--- config.mk ---
export PLATFORM = ihp-sg13g2
export DESIGN_NAME = nes_bus_dma
export DESIGN_NICKNAME = d
export VERILOG_FILES = /design/src/rtl/nes_bus_pkg.sv /design/src/rtl/nes_addr_decode.sv /design/src/rtl/nes_bus_dma.sv
export SDC_FILE = /design/constraint.sdc
export NUM_CORES = 1
export LEC_CHECK = 0
export BUFFER_PORTS_ARGS = -buffer_cell sg13g2_buf_4
export CAP_MARGIN = 20
export CORE_MARGIN = 30
export CORE_UTILIZATION = 25
export DETAILED_ROUTE_END_ITERATION = 6
export MAX_ROUTING_LAYER = Metal4
export PLACE_DENSITY = 0.5
export SLEW_MARGIN = 25
export SYNTH_ARGS = -nofsm -noshare
export SYNTH_HDL_FRONTEND = slang
export SYNTH_SLANG_ARGS = --single-unit
--- constraint.sdc ---
create_clock -name clock -period 1.7 [get_ports clock]
set_input_delay 0.255 -clock clock [delete_from_list [all_inputs] [get_ports clock]]
set_output_delay 0.255 -clock clock [all_outputs]
set_load 0.05 [all_outputs]
--- src/rtl/nes_bus_pkg.sv ---
// nes_bus_pkg: NES CPU memory-map constants, OAM DMA states and chip-select encoding.
package nes_bus_pkg;

    localparam logic [15:0] PPU_BASE = 16'h2000;
    localparam logic [15:0] IO_BASE  = 16'h4000;
    localparam logic [15:0] ROM_BASE = 16'h4020;
    localparam logic [15:0] DMA_PORT = 16'h4014;
    localparam logic [15:0] OAM_DATA = 16'h2004;
    localparam logic [15:0] RAM_MASK = 16'h07FF;

    typedef enum logic [2:0] {
        IDLE,
        DUMMY,
        ALIGN,
        READ,
        WRITE
    } dma_state_t;

    typedef struct packed {
        logic ram;
        logic ppu;
        logic io;
        logic rom;
    } cs_t;

endpackage

--- src/rtl/nes_addr_decode.sv ---
// nes_addr_decode: folds NES CPU addresses through RAM/PPU mirroring and raises the matching region select.
module nes_addr_decode
    import nes_bus_pkg::*;
(
    input  logic [15:0] address,
    output logic [15:0] mapped,
    output cs_t         cs
);

    assign cs.ram = address < PPU_BASE;
    assign cs.ppu = address >= PPU_BASE && address < IO_BASE;
    assign cs.io  = address >= IO_BASE && address < ROM_BASE;
    assign cs.rom = address >= ROM_BASE;
    assign mapped = cs.ram ? (address & RAM_MASK)
                  : cs.ppu ? (PPU_BASE | {13'd0, address[2:0]})
                  : address;

endmodule

--- src/rtl/nes_bus_dma.sv ---
// nes_bus_dma: CPU bus decode stage with the $4014 OAM DMA engine that stalls the core
// and streams a 256-byte page into the PPU OAM data port.
module nes_bus_dma
    import nes_bus_pkg::*;
(
    input  logic        clock,
    input  logic        reset,
    input  logic [15:0] cpu_address,
    input  logic [7:0]  cpu_out,
    input  logic        cpu_rd,
    input  logic        cpu_we,
    output logic [7:0]  cpu_data,
    output logic        cpu_ready,
    output logic [15:0] mem_address,
    output logic [7:0]  mem_out,
    input  logic [7:0]  mem_in,
    output logic        mem_rd,
    output logic        mem_we,
    output logic        ram_cs,
    output logic        ppu_cs,
    output logic        io_cs,
    output logic        rom_cs,
    output logic        dma_busy
);

    dma_state_t  state, next;
    logic [7:0]  count, page;
    logic        parity, odd, trigger;
    logic [15:0] dec_address;
    cs_t         dec_cs;

    assign trigger     = state == IDLE && cpu_we && cpu_address == DMA_PORT;
    assign dec_address = state == READ ? {page, count} : state == WRITE ? OAM_DATA : cpu_address;

    nes_addr_decode u_decode (
        .address (dec_address),
        .mapped  (mem_address),
        .cs      (dec_cs)
    );

    always_ff @(posedge clock or posedge reset) begin
        if (reset) begin
            state  <= IDLE;
            count  <= '0;
            page   <= '0;
            parity <= 1'b0;
            odd    <= 1'b0;
        end else begin
            state  <= next;
            parity <= ~parity;
            if (trigger) begin
                page <= cpu_out;
                odd  <= parity;
            end
            // 8-bit wrap returns the counter to 0 on the final WRITE
            if (state == WRITE)
                count <= count + 8'd1;
        end
    end

    always_comb begin
        next = state;
        case (state)
            IDLE:    next = trigger ? DUMMY : IDLE;
            DUMMY:   next = odd ? ALIGN : READ;
            ALIGN:   next = READ;
            READ:    next = WRITE;
            WRITE:   next = count == 8'hFF ? IDLE : READ;
            default: next = IDLE;
        endcase
    end

    always_comb begin
        cpu_ready = state == IDLE;
        dma_busy  = state != IDLE;
        cpu_data  = mem_in;
        mem_rd    = state == IDLE ? cpu_rd & ~cpu_we : state == READ;
        mem_we    = state == IDLE ? cpu_we & ~trigger : state == WRITE;
        mem_out   = state == WRITE ? mem_in : cpu_out;
        {ram_cs, ppu_cs, io_cs, rom_cs} = (mem_rd | mem_we) ? dec_cs : 4'b0000;
    end

endmodule

After elaboration in Yosys (flattened, before gate mapping):

Cells that the tools add are included.

* flip-flop bits (word level): 21
* input bits: 36
* word-level logic and storage cells: 42

* magnitude comparators: 6
* reduce and logical (&&, ||, !) cells: 6
* $add $sub $neg: 1
* bitwise operators: 6
* mux-type cells: 12
* eq/ne operators: 6

Operator list (count)
* 16-bit two-way mux: 4
* 16-bit by 15-bit greater-or-equal comparator with 1-bit output, second input constant: 2
* 16-bit by 15-bit less-than comparator with 1-bit output, second input constant: 2
* 16-bit by 15-bit == test with 1-bit output, second input constant: 1
* 16-bit by 14-bit greater-or-equal comparator with 1-bit output, second input constant: 1
* 16-bit by 14-bit less-than comparator with 1-bit output, second input constant: 1
* 3-bit one-hot mux with 5 select lines: 1
* 8-bit by 1-bit adder with 8-bit output, second input constant: 1
* 8-bit == test, second input constant: 1
* 8-bit two-way mux: 1
* 3-bit by 2-bit == test with 1-bit output, second input constant: 2
* 1-bit logical AND: 4
* 1-bit two-way mux: 4
* 4-bit two-way mux: 1
* 3-bit by 1-bit == test with 1-bit output, second input constant: 1
* 3-bit == test, second input constant: 1
* 3-bit zero test: 1
* 1-bit NOT: 3
* 3-bit nonzero test: 1
* 1-bit AND: 2
* 2-bit two-way mux: 1
* 1-bit OR: 1

Logic depth before layout (Yosys ltp):

Gate-level depths: netlist (run 1).

* depth in word-level cells: 8
* depth in mapped cells: 8
* mapped depth without buffers: 6

Modules after synthesis:

Synthesis (run 1) repeated with hierarchy kept, for this count alone.

* cell total of the unflattened synthesis: 177
* area, all modules: 2633.9 µm²

By module, submodules not included
* nes_bus_dma: cells an instance 151, instances 1, area an instance 2387.1 µm²
* nes_addr_decode: cells an instance 26, instances 1, area an instance 246.8 µm²

Worst setup path after synthesis (run 1):

No wires, ideal clock.

* path type: reg2out
* start: reg state[2]
* end: out io_cs
* arrival time: 2.030 ns
* cell stages (with the launch flop): 7
* path buffers: 1
* slack: -0.585 ns
* cell sequence: dfrbpq_1 > nand3b_1 > buf_8 > inv_8 > a221oi_1 > nor2_1 > nor4_1

* cells in the longest elaborated chain, start to end: 8
* elaborated cells on any way between the ends: 16
* classes of those cells: order compare: 2; eq/ne: 2; mux: 5; bitwise: 3; reduce/logical: 4

Ends and longest elaborated chain
* start: declaration: line nes_bus_dma.sv:26 `dma_state_t state, next;`
* start signal: assignment: line nes_bus_dma.sv:49 `state <= next;`
* branches (longest 7 deep; another with 16-bit by 15-bit greater-or-equal comparator with 1-bit output)
* 4-bit two-way mux (*): line nes_bus_dma.sv:80 `{ram_cs, ppu_cs, io_cs, rom_cs} = (mem_rd | mem_we) ? dec_cs : 4'b0000;`
* end: declaration: line nes_bus_dma.sv:21 `output logic io_cs,`

Mark *: on every way between the ends.

Worst setup path in the final report (run 1):

* start: reg state[2]
* end: out ram_cs

* cells in the longest elaborated chain, start to end: 8
* elaborated cells on any way between the ends: 14
* classes of those cells: order compare: 1; eq/ne: 2; mux: 5; bitwise: 3; reduce/logical: 3

Ends and longest elaborated chain
* branches (longest 7 deep; another with 16-bit by 14-bit less-than comparator with 1-bit output)
* 4-bit two-way mux (*): line nes_bus_dma.sv:80
* end: declaration: line nes_bus_dma.sv:19 `output logic ram_cs,`

Marks and branches as above.

==> results_dict.tcl, run 1 <==
set metrics [dict create \
    holdWs_ns 0.247 \
    syn_area_per_cell_um2 15.0 \
    clk_path_buf_depth 2 \
    worstPathArrival_ns 1.36 \
    antenna_found_initial 0 \
    syn_area_um2 2860 \
    drv_cap 0 \
    dp_hpwl_mm 7.36 \
    antenna_cells 0 \
    core.rowCount 28 \
    holdPathEnd "parity$_DFF_PP0_" \
    holdCritStartpoint "parity$_DFF_PP0_" \
    track_usage_pct 5.55 \
    htree_levels 2 \
    placed_area_um2 4000 \
    power_uw 998 \
    ys_seq_area_share_pct 35.9 \
    die_h_um 167 \
    drcViolationCount 0 \
    portBuffers 75 \
    synth_seq_cells 21 \
    power_density_nw_per_um2 232 \
    ys_types 34 \
    cp_max_fo 8 \
    core_area_um2 11300 \
    fillers 742 \
    gp_congestion 0.672 \
    r2r_start "state[2]$_DFF_PP0_" \
    seqPwrFrac_pct 65.6 \
    viasPerCell 5.35 \
    rrSetupSlack_ns 0.42 \
    wl_per_cell_um 28.9 \
    drv_fanout 0 \
    hp-class "register to register" \
    die_w_um 167 \
    drive_gt1_share_pct 41.2 \
    start_util_pct 25.4 \
    synth.area.top_cells "dfrbpq_1 36%, mux2_1 14%, nor2_1 4.8%" \
    timing.rr.end "page[3]$_DFFE_PP0P_" \
    fmax_mhz 618 \
    slew_viol_final 0 \
    power_frac_comb_pct 12.5 \
    rsz0062_at_grt "true" \
    status "complete, no violations" \
    worst_pin_slew_ns 0.231 \
    synth_top_area_cell "dfrbpq_1" \
    cts.sinks 21 \
    antenna_left 0 \
    num_vias 1557 \
    cts_root_buf "buf_4" \
    dieArea_um2 27900 \
    synth_common_cells "22 x mux2_1, 21 x dfrbpq_1, 19 x nor2_1, 15 x inv_1, 15 x nand2_1" \
    synth_most_common_cell "mux2_1" \
    grt_max_degree 9 \
    relSlewSlack_pct 90.8 \
    stdcell_count 291 \
    setup_viol 0 \
    period_needed_ns 1.62 \
    peakVddDrop_uv 4350 \
    path_delay_family "buffers and inverters" \
    leakage_nw 465 \
    yosysTopAreaCellShare_pct 35.9 \
    crit_slowest_cell "dfrbpq_2" \
    finClkSkew_ns 0.00377 \
    cp-end-kind "output port" \
    syn_nets 227 \
    wl_metal2_mm 4.30 \
    required_ns 1.44 \
    wl_metal3_mm 4.10 \
    grt_pass1_wl_mm 12.2 \
    min_period_over_period_pct 95.2 \
    wl_metal4_um 1 \
    gr-total-overflow 0 \
    hold_viol 0 \
    synth_cells 191 \
    clock_latency_ns 0.19 \
    path_cells "nand3b_1 > buf_8 > inv_8 > a221oi_1 > buf_2 > buf_1 > buf_1 > nor4_2 > buf_8" \
    sw_frac_of_total_pct 16.8 \
    synth_warnings 1 \
    place_inst 271 \
    area_growth_syn_to_layout_pct 50.1 \
    cts_tree "done" \
    final_area_um2 4300 \
    firstDrtPassIters 4 \
    clkPwrFrac_pct 22.0 \
    wl_mm 8.40 \
    taps 0 \
    worst-r2r-cell-count 7 \
    nets 326 \
    slowest_delay_ns 0.21 \
    cts.clk_slew.worst_paths_ns 0.04 \
    ios 76 \
    intPower_uw 830 \
    top_layer_used "Metal4" \
    synth_ff_type "dfrbpq_1" \
    path_buf_inv 6 \
    cp-start-kind "register" \
    power_switching_uw 168 \
    tns_ns 0 \
    numCtsBuffers 5 \
    first_iter_violations 49 \
    hold_depth 1 \
    grt_pass1_vias 1709 \
    crit_type "register to output port" \
]
cell usage in the layout (no fill, tap or decap), drive strengths merged:
cell / Yosys / routed
buf: 16 / 113
mux2: 22 / 22
dfrbpq: 21 / 21
inv: 17 / 20
nor2: 20 / 20
nand2: 15 / 15
a21oi: 11 / 11
nand2b: 10 / 10
nor3: 9 / 9
xnor2: 7 / 7
nor4: 7 / 7
a22oi: 5 / 5
nor2b: 5 / 5
nand3: 4 / 4
a21o: 4 / 4
nand4: 3 / 3
a221oi: 3 / 3
o21ai: 3 / 3
nand3b: 2 / 2
and4: 2 / 2
or2: 1 / 1
xor2: 1 / 1
or3: 1 / 1
and2: 1 / 1
or4: 1 / 1
logic make-up (layout without fill, tap and decap cells):
kind of cell              count (synthesis)  count (layout)  share of synthesized area, %
AOI/OAI and AO/OA                        26              26                          9.63
muxes                                    22              22                          13.9
xor gates and xnor gates                  8               8                          4.06
buffers and inverters                    33             133                          10.5
DFF                                      21              21                          35.9
and+or+nand+nor                          81              81                          26.0
metal layers:
layer / GRT usage, % / up-vias
Metal4: 0 / 0
Metal3: 7.11 / 2
Metal1: - / 867
Metal2: 9.08 / 688
Metal5: - / -
timing repair:
action                                  CTS  global route
hold buffers                              0             0
endpoints found under the hold margin     0             0
pin swaps                                 1             9
endpoints found under the setup margin   10            14
resized for setup                         4            18
setup buffers                             3             9
flip-flops by register name, indices dropped and copies added, names as in the netlist:
| name | flops |
|---|---|
| odd | 1 |
| state | 3 |
| count | 8 |
| page | 8 |
| parity | 1 |
power by group through the flow:
stage	Combinational, mW	Sequential [mW]	Clock [mW]
floorplan	0.0485	0.660	0
global placement	0.126	0.660	0
detailed placement	0.126	0.660	0
CTS	0.127	0.652	0.227
global route	0.132	0.654	0.242
finish	0.124	0.655	0.219
metrics by stage:
stage                     util [%]  worst slack [ns]
after floorplan                  -            -0.359
after global placement        35.4             0.141
after detailed placement      35.4             0.136
after CTS                     36.7          -0.00334
after global routing          38.1           -0.0230
final                         38.1            0.0813
worst max-delay path by stage:
stage,from,end,slack [ns],cells past startpoint
after global routing,state[1]$_DFF_PP0_,io_cs,-0.02,7
final,state[2]$_DFF_PP0_,ram_cs,0.08,9
after detailed placement,cpu_address[2],rom_cs,0.14,9
after global placement,cpu_address[2],rom_cs,0.14,9
after CTS,state[1]$_DFF_PP0_,mem_address[9],-0.003,7
after floorplan,state[2]$_DFF_PP0_,rom_cs,-0.36,6
final cells by class:
cell class,instances,area [µm²],area share [%]
clock buffer,5,72.6,1.69
timing repair buffer,108,1440,33.5
multi-input combinational,137,1620,37.7
clock inverter,3,16.3,0.380
inverter,17,112,2.62
sequential,21,1030,24.1
Power figures use the tool's default switching activity.
==> inputs of run 2 (changes only) <==
REMOVE_ABC_BUFFERS = 1   (was not set)
==> run 2 against run 1 <==
Worst setup slack got worse by 0.026 ns. Clock skew decreased by 0.0017 ns. First-iteration DRC count increased by 6.1%. Critical path type unchanged. Core utilization decreased by 0.18 points. Maximum frequency decreased by 1.6%. Largest cell class unchanged. Largest power group unchanged. Non-clock buffer count decreased by 1.
==> results_dict.tcl, run 2 (synthesis gave the netlist of run 1 again) <==
set metrics [dict create \
    num_vias 1586 \
    grt_max_degree 9 \
    gp_congestion 0.685 \
    wl_mm 8.37 \
    cp-end-kind "output port" \
    portBuffers 75 \
    die_h_um 167 \
    grt_pass1_wl_mm 12.0 \
    slowest_delay_ns 0.20 \
    viasPerCell 5.47 \
    min_period_over_period_pct 96.7 \
    reg_top3 "count: 8 flops, page: 8 flops, state: 3 flops" \
    grt_pass1_vias 1732 \
    layout_commonest_cell "buf_4" \
    path_cells "nor2b_2 > buf_2 > nor2_1 > nor3_2 > inv_2 > or4_1 > nor4_2 > buf_8" \
    layout_setup_ws_ns 0.0554 \
    final_cell_mix "79 x buf_4, 22 x mux2_1, 18 x nor2_1, 18 x dfrbpq_1, 17 x inv_1" \
    wl_metal2_mm 4.15 \
    worstPathArrival_ns 1.39 \
    wl_metal4_um 31 \
    required_ns 1.44 \
    drv_cap 0 \
    antenna_left 0 \
    rsz0062_at_grt "true" \
    core.rowCount 28 \
    cts_root_buf "buf_4" \
    htree_levels 2 \
    relSlewSlack_pct 90.2 \
    crit_slowest_cell "dfrbpq_2" \
    start_util_pct 25.4 \
    clock_latency_ns 0.19 \
    cts.sinks 21 \
    hp-class "register to register" \
    core_area_um2 11300 \
    holdWs_ns 0.253 \
    pre_cts_ws_ns 0.0396 \
    numCtsBuffers 5 \
    clk_path_buf_depth 2 \
    firstDrtPassIters 4 \
    final_area_um2 4280 \
    fmax_mhz 608 \
    antenna_found_initial 0 \
    period_needed_ns 1.64 \
    cts_tree "done" \
    wl_per_cell_um 28.9 \
    nets 325 \
    crit_type "register to output port" \
    track_usage_pct 5.44 \
    area_growth_syn_to_layout_pct 49.4 \
    placed_area_um2 3950 \
    drv_fanout 0 \
    slew_viol_final 0 \
    power_density_nw_per_um2 237 \
    hold_viol 0 \
    first_iter_violations 52 \
    die_w_um 167 \
    hold_buffers 0 \
    cts.clk_slew.worst_paths_ns 0.04 \
    dp_hpwl_mm 7.22 \
    wl_metal3_mm 4.19 \
    drive_gt1_share_pct 40.3 \
    path_buf_inv 3 \
    cp_max_fo 4 \
    taps 0 \
    ios 76 \
    cp-start-kind "register" \
    worst_pin_slew_ns 0.247 \
    fillers 726 \
    finClkSkew_ns 0.00204 \
    status "complete, no violations" \
    gr-total-overflow 0 \
    path_delay_family "simple AND/OR/NAND/NOR gates" \
    setup_viol 0 \
    tns_ns 0 \
    drcViolationCount 0 \
    antenna_cells 0 \
    peakVddDrop_uv 2000 \
    leakage_nw 470 \
    dieArea_um2 27900 \
]
-- run 2: layer usage --
| metal | part of all wire [%] | track usage (%) |
|---|---|---|
| Metal4 | 0.37 | 0 |
| Metal5 | 0 | - |
| Metal3 | 50 | 7.08 |
| Metal2 | 50 | 8.76 |
-- run 2: final cells by class --
type	instances	area, µm²	share of cell area (%)
clock buffers	5	72.6	1.70
flip-flops and latches	21	1030	24.2
clock inverters	3	16.3	0.382
repair buffers	107	1430	33.5
multi-input cells	137	1610	37.7
inverters	17	109	2.55
-- run 2: what timing repair did --
action                     4_1_cts  5_1_grt
setup endpoints to repair       10       11
pin swaps                        1        8
setup buffers                    4        5
hold endpoints to repair         0        0
resized for setup                0       29
-- run 2: worst paths after layout --
| check | from | to | slack (ns) | cells after the start |
|---|---|---|---|---|
| min reg2reg | parity$_DFF_PP0_ | parity$_DFF_PP0_ | 0.25 | 1 |
| min in group asynchronous | reset | state[2]$_DFF_PP0_ | 0.39 | 2 |
| max in group asynchronous | reset | page[5]$_DFFE_PP0P_ | 1.00 | 3 |
| min | parity$_DFF_PP0_ | parity$_DFF_PP0_ | 0.25 | 1 |
| max | state[1]$_DFF_PP0_ | io_cs | 0.06 | 8 |
| max reg2reg | state[0]$_DFF_PP0_ | page[5]$_DFFE_PP0P_ | 0.47 | 7 |
-- run 2: stage by stage --
| step | std cells | total power, mW | util [%] |
|---|---|---|---|
| after floorplan | 175 | 0.688 | - |
| after global placement | 273 | 0.785 | 35.0 |
| after detailed placement | 273 | 0.786 | 35.0 |
| after CTS | 285 | 1.02 | 36.2 |
| after global routing | 290 | 1.04 | 37.9 |
| final | 290 | 1.01 | 37.9 |
-- run 2: power breakdown --
group	internal [mW]	total, mW	switching, mW
Sequential	0.654	0.654	0
Combinational	0.0624	0.126	0.0635
Clock	0.114	0.232	0.117
==> inputs of run 3 (changes only) <==
ABC_AREA = 1   (was not set)
BUFFER_PORTS_ARGS = -buffer_cell sg13g2_buf_2   (was -buffer_cell sg13g2_buf_4)
CAP_MARGIN = not set   (was 20)
==> run 3 against run 2 <==
Critical path depth increased by 3. Hold slack about the same. Combinational power increased to 11 times the previous value. Die area decreased by 0.12%. Maximum frequency increased by 4.3%. First-iteration DRC count increased by 42%. Flip-flop and latch count unchanged. Cell area decreased by 15%. Non-clock buffer count decreased by 16. Clock skew increased by 0.00076 ns. Highest routed layer unchanged.
==> results_dict.tcl, run 3 <==
set metrics [dict create \
    path_delay_family "simple AND/OR/NAND/NOR gates" \
    min_period_over_period_pct 92.8 \
    synth.area.top_cells "dfrbpq_1 36%, nor2_1 11%, nand2_1 10%" \
    setup_viol 0 \
    power_density_nw_per_um2 690 \
    ios 76 \
    core_area_um2 11300 \
    start_util_pct 25.3 \
    reg_top3 "count: 8 flops, page: 8 flops, state: 3 flops" \
    nets 353 \
    htree_levels 2 \
    synth_cells 234 \
    synth_seq_cells 21 \
    die_h_um 167 \
    slew_viol_final 0 \
    clock_latency_ns 0.19 \
    worstPathArrival_ns 1.32 \
    numCtsBuffers 5 \
    track_usage_pct 5.13 \
    worst_pin_slew_ns 0.330 \
    hold_buffers 0 \
    dp_hpwl_mm 6.93 \
    regArea_um2 1030 \
    antenna_found_initial 0 \
    antenna_left 0 \
    grt_max_degree 9 \
    firstDrtPassIters 4 \
    final_cell_mix "74 x buf_2, 42 x nor2_1, 40 x nand2_1" \
    worst-r2r-cell-count 10 \
    antenna_cells 0 \
    grt_pass1_vias 1741 \
    leakage_nw 489 \
    crit_slowest_cell "dfrbpq_1" \
    cts.clk_slew.worst_paths_ns 0.04 \
    wl_per_cell_um 24.6 \
    yosysTopAreaCellShare_pct 36.0 \
    core.rowCount 28 \
    syn_area_um2 2860 \
    drv_cap 0 \
    timing.rr.end "count[6]$_DFFE_PP0P_" \
    synth_ff_type "dfrbpq_1" \
    r2r_start "state[0]$_DFF_PP0_" \
    clk_path_buf_depth 2 \
    layout_commonest_cell "buf_2" \
    finClkSkew_ns 0.00280 \
    rrSetupSlack_ns 0.40 \
    cp-start-kind "register" \
    hp-class "primary input to register" \
    cts_root_buf "buf_4" \
    dieArea_um2 27900 \
    period_needed_ns 1.58 \
    drcViolationCount 0 \
    viasPerCell 5.08 \
    required_ns 1.44 \
    synth_common_cells "42 x nor2_1, 41 x nand2_1, 28 x inv_1, 21 x dfrbpq_1, 13 x nor2b_1" \
    crit_end "io_cs" \
    fmax_mhz 634 \
    portBuffers 75 \
    relSlewSlack_pct 86.8 \
    holdWs_ns 0.253 \
    ys_seq_area_share_pct 36.0 \
    crit_type "register to output port" \
    power_mw 2.49 \
    syn_area_per_cell_um2 12.2 \
    drv_fanout 0 \
    synth_most_common_cell "nor2_1" \
    taps 0 \
    cts_tree "done" \
    cp_max_fo 5 \
    cp-end-kind "output port" \
    grt_pass1_wl_mm 11.4 \
    gr-total-overflow 0 \
    die_w_um 167 \
    path_cells "nor2_2 > nand2_2 > buf_2 > nand2_2 > nor2b_1 > nor2_1 > nand2_1 > nor2_2 > nand3_1 > nor2b_1 > buf_4" \
    first_iter_violations 74 \
    status "complete, no violations" \
    synth_warnings 1 \
    wl_mm 7.82 \
    num_vias 1615 \
    area_growth_syn_to_layout_pct 26.5 \
    ys_types 28 \
    cp_num_cells 11 \
    fillers 804 \
    multi_input_area_um2 1470 \
    gp_congestion 0.687 \
    synth_top_area_cell "dfrbpq_1" \
    startpoint "state[0]$_DFF_PP0_" \
    hold_viol 0 \
    slowest_delay_ns 0.21 \
    cts.sinks 21 \
    path_buf_inv 2 \
    drive_gt1_share_pct 33.0 \
    peakVddDrop_uv 8330 \
    rsz0062_at_grt "false" \
]
[run 3: final cells by class]
cell class              count  area share, %
clock buffers               5           2.01
clock inverters             3          0.452
inverters                  32           5.42
multi-input cells         166           40.5
flip-flops and latches     21           28.5
repair buffers             91           23.0
[run 3: how the worst min path moves through the flow]
stage / from / endpoint / cells after the start
final: cpu_out[0] / page[0]$_DFFE_PP0P_ / 3
after global routing: cpu_out[0] / page[0]$_DFFE_PP0P_ / 3
after CTS: cpu_out[0] / page[0]$_DFFE_PP0P_ / 3
after detailed placement: parity$_DFF_PP0_ / parity$_DFF_PP0_ / 1
after global placement: parity$_DFF_PP0_ / parity$_DFF_PP0_ / 1
after floorplan: parity$_DFF_PP0_ / parity$_DFF_PP0_ / 1
[run 3: logic make-up (layout without fill, tap and decap cells)]
kind of cell / after synthesis / in the layout / share of synthesized area [%]
compound gates: 23 / 23 / 7.43
xor+xnor: 7 / 7 / 3.56
buf+inv: 47 / 131 / 12.8
flops: 21 / 21 / 36.0
mux: 2 / 2 / 1.27
simple gates: 134 / 134 / 38.9
[run 3: timing repair]
item,CTS,global route
setup buffers,2,0
setup endpoints to repair,8,10
gates resized for setup,0,6
pin swaps,1,1
gates cloned,0,0
[run 3: metrics by stage]
stage	setup WS (ns)	utilization [%]	TNS (ns)	cell area (µm²)	instances
floorplan	-0.511	-	-4.81	2690	219
global placement	0.207	30.9	0	3490	308
detailed placement	0.199	30.9	0	3490	308
CTS	0.0398	31.9	0	3590	318
global route	0.000940	32.1	0	3620	318
finish	0.123	32.1	0	3620	318
[run 3: metal layers]
| metal | vias to the layer above | GRT usage [%] | wire length (µm) |
|---|---|---|---|
| Metal3 | 8 | 6.34 | 3700 |
| Metal2 | 708 | 8.72 | 4110 |
| Metal4 | 0 | 0 | 20 |
| Metal5 | - | - | 0 |
| Metal1 | 899 | - | - |
[run 3: worst min-delay path, stage by stage]
cell,delay (ns)
buf_2,0.06
inv_1,0.04
o21ai_1,0.06
[run 3: power breakdown]
group / total (mW) / internal (mW) / switching, mW
logic: 1.43 / 0.433 / 0.997
registers: 0.841 / 0.787 / 0.0539
clock network: 0.222 / 0.114 / 0.108
